`config.mk`:
```
export PLATFORM = ihp-sg13g2
export DESIGN_NAME = axi4_lite_master_arbiter
export DESIGN_NICKNAME = d
export VERILOG_FILES = /design/src/rtl/axi4_lite_master_arbiter.sv
export SDC_FILE = /design/constraint.sdc
export NUM_CORES = 1
export LEC_CHECK = 0
export ABC_AREA = 1
export BUFFER_PORTS_ARGS = -buffer_cell sg13g2_buf_2
export CAP_MARGIN = 20
export CORE_ASPECT_RATIO = 1.1
export CORE_MARGIN = 24
export CORE_UTILIZATION = 59
export CTS_BUF_LIST = sg13g2_buf_8
export DETAILED_ROUTE_END_ITERATION = 6
export PLACE_DENSITY = 0.94
export SLEW_MARGIN = 20
export SYNTH_ARGS = -nofsm -noshare
export SYNTH_HDL_FRONTEND = slang
export SYNTH_SLANG_ARGS = --single-unit
```
`constraint.sdc`:
```
create_clock -name clk -period 1.2 [get_ports clk]
set_input_delay 0.24 -clock clk [delete_from_list [all_inputs] [get_ports clk]]
set_output_delay 0.24 -clock clk [all_outputs]
set_load 0.01 [all_outputs]
```
`src/rtl/axi4_lite_master_arbiter.sv`:
```
// axi4_lite_master_arbiter: round-robin AXI4-Lite master-port scheduler with independent read/write channels and watchdog
module axi4_lite_master_arbiter_ch #(
  parameter int N = 2,
  parameter int T = 256,
  parameter int IDX_W = 1
) (
  input  logic             clk,
  input  logic             rst,
  input  logic [N-1:0]     req,
  input  logic             done,
  output logic [N-1:0]     grant,
  output logic [IDX_W-1:0] grant_idx,
  output logic             busy,
  output logic             timeout
);
  localparam int CNT_W = T > 1 ? $clog2(T) : 1;
  localparam logic [CNT_W-1:0] LIMIT = CNT_W'(T > 0 ? T - 1 : 0);
  localparam logic [N-1:0] ONE = N'(1);
  typedef enum logic {IDLE, GRANT} state_t;
  state_t state, state_n;
  logic [N-1:0] grant_n;
  logic [IDX_W-1:0] idx_n, ptr, ptr_n, win;
  logic [CNT_W-1:0] cnt, cnt_n;
  logic busy_n, to_n, found, expire;
  function automatic logic [IDX_W-1:0] wrap(input int v);
    return IDX_W'(v % N);
  endfunction
  assign expire = (T != 0) && (cnt == LIMIT);
  // first requester at or circularly above the round-robin pointer
  always_comb begin
    win = '0;
    found = 1'b0;
    for (int i = 0; i < N; i++) begin
      if (!found && req[wrap(int'(ptr) + i)]) begin
        found = 1'b1;
        win = wrap(int'(ptr) + i);
      end
    end
  end
  // next state: grant from IDLE, hold until done or watchdog release
  always_comb begin
    state_n = state;
    grant_n = grant;
    idx_n = grant_idx;
    busy_n = busy;
    to_n = 1'b0;
    ptr_n = ptr;
    cnt_n = cnt;
    if (state == IDLE) begin
      if (|req) begin
        state_n = GRANT;
        grant_n = ONE << win;
        idx_n = win;
        busy_n = 1'b1;
        cnt_n = '0;
      end
    end else begin
      cnt_n = &cnt ? cnt : cnt + 1'b1;
      if (done || expire) begin
        state_n = IDLE;
        grant_n = '0;
        busy_n = 1'b0;
        ptr_n = wrap(int'(grant_idx) + 1);
        to_n = !done;
      end
    end
  end
  // registered state and outputs
  always_ff @(posedge clk) begin
    if (rst) begin
      state <= IDLE;
      grant <= '0;
      grant_idx <= '0;
      busy <= 1'b0;
      timeout <= 1'b0;
      ptr <= '0;
      cnt <= '0;
    end else begin
      state <= state_n;
      grant <= grant_n;
      grant_idx <= idx_n;
      busy <= busy_n;
      timeout <= to_n;
      ptr <= ptr_n;
      cnt <= cnt_n;
    end
  end
endmodule

module axi4_lite_master_arbiter #(
  parameter int MASTER_NUM = 2,
  parameter int TIMEOUT_CYCLES = 256,
  localparam int IDX_W = MASTER_NUM > 1 ? $clog2(MASTER_NUM) : 1
) (
  input  logic                  clk,
  input  logic                  rst,
  input  logic [MASTER_NUM-1:0] wr_req,
  input  logic                  wr_done,
  output logic [MASTER_NUM-1:0] wr_grant,
  output logic [IDX_W-1:0]      wr_grant_idx,
  output logic                  wr_busy,
  output logic                  wr_timeout,
  input  logic [MASTER_NUM-1:0] rd_req,
  input  logic                  rd_done,
  output logic [MASTER_NUM-1:0] rd_grant,
  output logic [IDX_W-1:0]      rd_grant_idx,
  output logic                  rd_busy,
  output logic                  rd_timeout
);
  axi4_lite_master_arbiter_ch #(.N(MASTER_NUM), .T(TIMEOUT_CYCLES), .IDX_W(IDX_W)) u_wr (
    .clk(clk), .rst(rst), .req(wr_req), .done(wr_done),
    .grant(wr_grant), .grant_idx(wr_grant_idx), .busy(wr_busy), .timeout(wr_timeout)
  );
  axi4_lite_master_arbiter_ch #(.N(MASTER_NUM), .T(TIMEOUT_CYCLES), .IDX_W(IDX_W)) u_rd (
    .clk(clk), .rst(rst), .req(rd_req), .done(rd_done),
    .grant(rd_grant), .grant_idx(rd_grant_idx), .busy(rd_busy), .timeout(rd_timeout)
  );
endmodule

```
Word-level counts from Yosys, hierarchy flattened
Index checks and enable logic that the tools add are counted.
{"block": "op_classes", "addsub": 6, "order_cmp": 4, "n_eq_ne": 6, "shift": 2, "mux": 38, "bitwise_logic": 4, "n_reduce_logical": 24}
{"op": "two-way mux 8 bit", "count": 6}
{"op": "two-way mux 1 bit", "count": 26}
{"op": "adder 8 x 1 -> 8 bit (second input constant)", "count": 2}
{"op": "equality test 8 bit (second input constant)", "count": 2}
{"op": "AND reduction 2 bit", "count": 8}
{"op": "AND reduction 8 bit", "count": 2}
{"op": "two-way mux 2 bit", "count": 6}
{"op": "less-than comparator 1 x 2 -> 1 bit (second input constant)", "count": 4}
{"op": "inequality test 2 bit (second input constant)", "count": 4}
{"op": "OR reduction 3 bit", "count": 2}
{"op": "adder 1 bit (second input constant)", "count": 4}
{"op": "zero test 1 bit", "count": 4}
{"op": "inverter 1 bit", "count": 4}
{"op": "nonzero test 2 bit", "count": 2}
{"op": "OR reduction 2 bit", "count": 2}
{"op": "<< shifter 1 x 1 -> 2 bit (first input constant)", "count": 2}
{"op": "logical AND 1 bit", "count": 2}
{"op": "logical OR 1 bit", "count": 2}
{"block": "word_totals", "ff_bits": 30, "in_bits": 8, "out_inout_bits": 10}

Logic depth before layout (Yosys ltp)
Gate-level depths: netlist of the first run.
{"block": "depth", "word_depth": 9, "mapped_depth": 8, "depth_no_buf": 8}

Cells and area by module
A second synthesis of the first run with hierarchy kept.
{"block": "unflattened", "cells_unflattened": 178, "area_unflattened_um2": 2656.3}
{"mod": "axi4_lite_master_arbiter_ch", "instances": 2, "cells_each": 89, "area_per_inst_um2": 1328.1}

Least setup slack after synthesis of the first run
Ideal clock, no wire load.
{"block": "synth_timing", "path_type": "register to register", "startpoint": "reg u_rd.cnt[0]", "endpoint": "reg u_rd.ptr", "setup_time_ns": 0.120, "t_arrival_ns": 0.805, "required_ns": 1.080, "path_slack_ns": 0.275, "path_stages_with_launch": 9, "cell_sequence": "dfrbpq_1 -> nand2_2 -> nor3_2 -> nand4_1 -> nand2_1 -> nand2_2 -> nand2_2 -> nand2_1 -> nor2_1"}
{"block": "synth_via", "elab_chain_cells": 3}
{"item": "start: declaration", "line_no": "23", "text": "logic [CNT_W-1:0] cnt, cnt_n;"}
{"item": "start signal: assignment", "line_no": "85", "text": "cnt <= cnt_n;"}
{"item": "equality test 8 bit", "line_no": "28", "text": "assign expire = (T != 0) && (cnt == LIMIT);"}
{"item": "logical OR 1 bit", "line_no": "59", "text": "if (done || expire) begin"}
{"item": "AND reduction 2 bit (no line)"}
{"item": "end signal: assignment", "line_no": "84", "text": "ptr <= ptr_n;"}
{"item": "end: declaration", "line_no": "22", "text": "logic [IDX_W-1:0] idx_n, ptr, ptr_n, win;"}
No other way between the ends.
A chain may end at the register's enable or synchronous reset.

Final worst setup path of the first run
{"block": "layout_timing", "startpoint": "reg u_rd.cnt[1]", "endpoint": "reg u_rd.cnt[3]"}
{"block": "layout_via", "elab_chain_cells": 3, "elab_cells_between_ends": 6, "classes_between": "add/sub: 1; eq/ne: 1; mux: 2; reduce/logical: 2"}
{"item": "adder 8 x 1 -> 8 bit or AND reduction 8 bit (tied branches)", "line_no": "58", "text": "cnt_n = &cnt ? cnt : cnt + 1'b1;"}
{"item": "two-way mux 8 bit or inequality test 2 bit (tied branches)"}
{"item": "two-way mux 8 bit or AND reduction 2 bit (tied branches)"}
Parallel ways exist; a longest one is shown, timed or not. The select of a mux whose other input is x is not followed.

==> results.ini, run 1 <==
[setup_path]
start_kind=flip-flop
launch_point_of_the_worst_reg_to_reg_path=u_rd.cnt[1]
cp.arrival_ns=1.19
cell_chain_of_the_critical_path=nand2_2, nor3_2, nand4_1, nand2_2, buf_4, nand2_2, nand2_1, a21oi_1
crit_top_cell=sg13g2_nand2_2
crit_fanout=8
crit_path_category=flip-flop to flip-flop
crit_cells=8
endpoint=u_rd.cnt[3]
critical_path.reg2reg.endpoint=u_rd.cnt[3]
cp_max_stage_delay_ns=0.22
rrSetupSlack_ns=0.05
timing.critical_path.buf_inv=1
cpLargestDelayFamily=simple AND/OR/NAND/NOR gates
setup.worst_path.end_class=flip-flop
crit_start=u_rd.cnt[1]
slowest_cell_on_the_critical_path=sg13g2_dfrbpq_1
cp.required_ns=1.24
worst_r2r_path_depth=8

[clocking]
cts_hold_buffers=0
worst_skew_pair.late_latency_ns=0.16
tritoncts=built
cts_inserted_buffers=9
cts-root-buf=sg13g2_buf_8
number_of_buffers_between_clock_root_and_the_deepest_sink=2
sinks_on_the_clock_net=30
cts.clk_slew.worst_paths_ns=0.03
h-tree-depth=3

[pwr]
power_per_cell_area_nw_per_um2=731
post-layout-total-power_mw=2.46
internal_power_mw=2.03
peakVddDrop_v=0.00558
pwr-share-clk_pct=33.8
net-switching-power_mw=0.427
seqPwrFrac_pct=58.3
power.combinational.fraction_pct=7.9
static-leakage-power_nw=86.0
sw_frac_of_total_pct=17.4

[logic_synthesis]
postSynthRegisterBits=30
post_synthesis_instance_total=181
post_synth.cell_area_avg_sq_um=15.1
mappedNetlistArea_sq_um=2730
synth.top_cells.by_area=sg13g2_dfrbpq_1, sg13g2_a21oi_1, sg13g2_nand2_1
synthDominantAreaCellType=sg13g2_dfrbpq_1
synth_top_area_share_pct=53.7
synth_cell_type_count=20
synth_sequential_area_ratio_pct=53.7
synth.yosys.warnings=1

[die]
design.die.area_sq_um=13500
std_cell_rows=18
start_util_pct=62.0
tapCellCount=0
ports=18
die_w_um=113
fp.coreArea_sq_um=4410
floorplan.die.height_um=119

[placed_design]
dpl.cell_count=229
place_hpwl_um=3830
gp_congestion=0.481
io_buffers=17
placed_area_sq_um=3090

[finish]
diodes=0
final_cell_mix=sg13g2_tiehi, sg13g2_dfrbpq_1, sg13g2_inv_1
layout_commonest_cell=sg13g2_tiehi
fin_area_sq_um=3360
fin_nets=253
layoutNonFillerInstCount=245
share_of_layout_cells_above_drive_strength_1_pct=16.7
final_util_pct=76.2
layout-area-overhead-vs-synth_pct=22.9

[global_routing]
grt_antenna_before_repair=0
grt_remaining_overflow=0
grt_pass1_vias=1396
wire_length_of_the_first_global_routing_pass_um=8910
overall_fraction_of_global_route_tracks_in_use_pct=6.31
maximum_number_of_pins_on_one_net_before_global_route_repair=9

[timing]
maxClockFrequency_mhz=870
final_hold_viol_count=0
report.final.setup_viol=0
clock_skew_ns=0.00289
fin_crit_ns=1.15
final_max_slew_viol_count=0
pin_slew_with_the_least_headroom_to_its_limit_ns=0.200
drv_fanout=0
max-slew-margin-rel_pct=92.0
fin_crit_sh_pct=95.8

[hold_path]
hold_path_class=primary input to flip-flop

[drt]
remaining_drc_errors=0
postRouteWirelength_um=5820
detailed_route_wire_length_per_cell_um=23.8
routed-via-count=1469
drt.antenna.violating_nets=0
drt_pass1_iterations=4
drt_iter0_markers=210
via_per_inst=6.00

[outcome]
status=finished clean

[run]
max_cap_violations=0

==> synthesized netlist by cell type (all sizes together) <==
cell type and instances:
nand2 35, dfrbpq 30, inv 26, a21oi 24
nand3 19, nor2 12, nand2b 9, o21ai 9
buf 5, nor3 4, nor2b 3, nand3b 2
nand4 2, tiehi 1
==> worst register-to-register path: cells and delay by family, from the launching register on <==
| kind | cells | stage delay (ns) |
|---|---|---|
| simple gates | 6 | 0.61 |
| flops | 1 | 0.22 |
| buf+inv | 1 | 0.12 |
| compound gates | 1 | 0.08 |
==> cell families (layout without fill, tap and decap cells) <==
logic type / Yosys count / count (layout) / share of synthesized area [%]
buffers and inverters: 31 / 66 / 7.50
and+or+nand+nor: 86 / 86 / 27.5
AOI/OAI and AO/OA: 33 / 33 / 10.9
DFF: 30 / 30 / 53.7
other: 1 / 30 / 0.265
==> what timing repair did <==
| item | CTS | global route |
|---|---|---|
| endpoints found under the setup margin | 0 | 10 |
| resized for setup | 0 | 3 |
| setup buffers | 0 | 5 |
==> layer usage <==
layer	GRT usage, %	vias to the layer above	routed length (um)
Metal5	0	-	0
Metal4	0.355	0	647
Metal3	8.72	114	2220
Metal2	17.2	649	2960
Metal1	-	706	-
==> power by group through the flow <==
stage               Combinational [mW]  Clock [mW]  Sequential [mW]
floorplan                        0.112           0             1.44
global placement                 0.163           0             1.44
detailed placement               0.173           0             1.44
CTS                              0.179       0.843             1.43
global route                     0.212       0.883             1.44
finish                           0.193       0.831             1.43
==> metrics by stage <==
stage	TNS (ns)	hold WS [ns]	worst slack, ns
after global placement	0	0.281	0.165
final	0	0.213	0.0508
after floorplan	0	0.262	0.275
after detailed placement	0	0.278	0.123
after CTS	0	0.201	0.0736
after global routing	-0.162	0.207	-0.0439
==> registers in the layout, summed over array words and instances (netlist names) <==
register / flops
u_rd.grant_idx: 1
u_wr.grant: 2
u_wr.cnt: 8
u_wr.ptr: 1
u_rd.grant: 2
u_rd.state: 1
u_wr.timeout: 1
u_rd.cnt: 8
u_wr.state: 1
u_wr.grant_idx: 1
u_wr.busy: 1
u_rd.timeout: 1
u_rd.ptr: 1
u_rd.busy: 1
==> worst min-delay path by stage <==
stage,startpoint,end,slack (ns),cells after the start
6_report,wr_done,u_wr.timeout,0.21,2
3_3_place_gp,u_rd.busy,u_rd.busy,0.28,2
3_5_place_dp,u_rd.cnt[7],u_rd.cnt[7],0.28,2
4_1_cts,wr_done,u_wr.timeout,0.20,2
5_1_grt,wr_done,u_wr.timeout,0.21,2
2_1_floorplan,u_rd.cnt[7],u_rd.cnt[7],0.26,2
==> area by class of cell <==
class	instances	area (sq um)
Tie cell	30	218
Clock inverter	2	10.9
Sequential cell	30	1470
Clock buffer	9	212
Timing Repair Buffer	29	249
Multi-Input combinational cell	119	1060
Fill cell	179	1050
Inverter	26	143
Power figures use the tool's default switching activity.
==> inputs of run 2 (changes only) <==
- CELL_PAD_IN_SITES_DETAIL_PLACEMENT: not set -> 0
- CELL_PAD_IN_SITES_GLOBAL_PLACEMENT: not set -> 2
- CORE_UTILIZATION: 59 -> 38
- PLACE_DENSITY: 0.94 -> 0.92
==> results.ini, run 2 (synthesized netlist as in run 1, its figures left out) <==
[die]
die_w_um=129
fp.coreArea_sq_um=6710
std_cell_rows=22
ports=18
design.die.area_sq_um=17700
start_util_pct=40.8
tapCellCount=0
floorplan.die.height_um=137

[pwr]
pwr-share-clk_pct=34.2
static-leakage-power_nw=221
seqPwrFrac_pct=59.0
net-switching-power_mw=0.404
peakVddDrop_v=0.00535
power_per_cell_area_nw_per_um2=731
power.combinational.fraction_pct=6.8
post-layout-total-power_mw=2.43
sw_frac_of_total_pct=16.6
internal_power_mw=2.02

[finish]
layoutNonFillerInstCount=241
diodes=0
layout-area-overhead-vs-synth_pct=21.4
fin_area_sq_um=3320
fin_nets=249
fillers=418
area_taken_by_multi_input_logic_gates_sq_um=1050
final_util_pct=49.5
share_of_layout_cells_above_drive_strength_1_pct=16.2
largest_registers=u_rd.cnt x8, u_wr.cnt x8
final_cell_mix=sg13g2_dfrbpq_1, sg13g2_tiehi, sg13g2_inv_1
register_area_sq_um=1470

[setup_path]
crit_fanout=8
cp.required_ns=1.24
crit_path_category=flip-flop to flip-flop
cp.arrival_ns=1.11
setup.worst_path.end_class=flip-flop
cell_chain_of_the_critical_path=nand2_2, nor3_2, nand4_1, nand2_2, buf_2, nand3_1, a21oi_1
crit_top_cell=sg13g2_nand2_2
start_kind=flip-flop
cp_max_stage_delay_ns=0.22
slowest_cell_on_the_critical_path=sg13g2_dfrbpq_1

[drt]
remaining_drc_errors=0
detailed_route_wire_length_per_cell_um=18.1
drt_pass1_iterations=4
drt.antenna.violating_nets=0
drt_iter0_markers=41
metal4_length_um=53
via_per_inst=5.24
postRouteWirelength_um=4370
drt-metal2-wl_um=2530
routed-via-count=1264
dr_wl_metal3_um=1780

[timing]
fin_crit_sh_pct=89.0
grt_setup_unrepaired=no
pin_slew_with_the_least_headroom_to_its_limit_ns=0.185
report.final.setup_viol=0
maxClockFrequency_mhz=936
drv_fanout=0
max-slew-margin-rel_pct=92.6
final_max_slew_viol_count=0
clock_skew_ns=0.00170
setup_total_negative_slack_ns=0
final_hold_viol_count=0
setup_ws_ns=0.132
fin_hold_ws_ns=0.203
fin_crit_ns=1.07

[placed_design]
io_buffers=17
dpl.cell_count=230
gp_congestion=0.462
minimum_setup_slack_after_placement_ns=0.150
placed_area_sq_um=3100
place_hpwl_um=3440

[clocking]
worst_skew_pair.late_latency_ns=0.17
sinks_on_the_clock_net=30
cts_inserted_buffers=9
cts_post_setup_buffers_inserted=0
tritoncts=built
cts_hold_buffers=0
cts-root-buf=sg13g2_buf_8
h-tree-depth=3
cts.clk_slew.worst_paths_ns=0.02
post_cts_sizing_count=0
number_of_buffers_between_clock_root_and_the_deepest_sink=2

[global_routing]
wire_length_of_the_first_global_routing_pass_um=6950
grt_pass1_vias=1214
overall_fraction_of_global_route_tracks_in_use_pct=3.66
maximum_number_of_pins_on_one_net_before_global_route_repair=9
grt_antenna_before_repair=0
grt_remaining_overflow=0

[run]
max_cap_violations=0

[hold_path]
hold_path_class=primary input to flip-flop

[outcome]
status=finished clean

-- run 2: final timing paths --
| kind | startpoint | endpoint | slack, ns | cells past startpoint |
|---|---|---|---|---|
| setup / recovery | u_rd.cnt[0] | u_rd.cnt[2] | 0.13 | 7 |
| hold / removal | wr_done | u_wr.timeout | 0.20 | 2 |
| setup reg to reg | u_rd.cnt[0] | u_rd.cnt[2] | 0.13 | 7 |
| hold reg to reg | u_rd.cnt[7] | u_rd.cnt[7] | 0.29 | 2 |
-- run 2: cell type report --
cell class                 instances  area share (%)
clock buffer                       9            6.39
clock inverter                     2           0.328
inverter                          26            4.32
multi-input combinational        119            31.7
sequential                        30            44.3
tie                               30            6.56
timing repair buffer              25            6.45
-- run 2: critical path, delay by kind of cell (launching register included) --
family | cells | cell delay [ns]
buffers and inverters | 1 | 0.13
AOI/OAI and AO/OA | 1 | 0.07
and+or+nand+nor | 5 | 0.52
DFF | 1 | 0.22
-- run 2: metal layers --
layer,vias to the layer above,share of wire [%],global-route usage (%)
Metal1,701,-,-
Metal2,551,58,9.35
Metal3,12,41,5.60
Metal4,0,1.2,0
Metal5,-,0,0
-- run 2: power by group through the flow --
stage	Combinational, mW	Sequential [mW]	Clock [mW]
floorplan	0.112	1.44	0
detailed placement	0.166	1.44	0
global route	0.189	1.44	0.896
finish	0.164	1.43	0.831
CTS	0.167	1.43	0.850
global placement	0.169	1.44	0
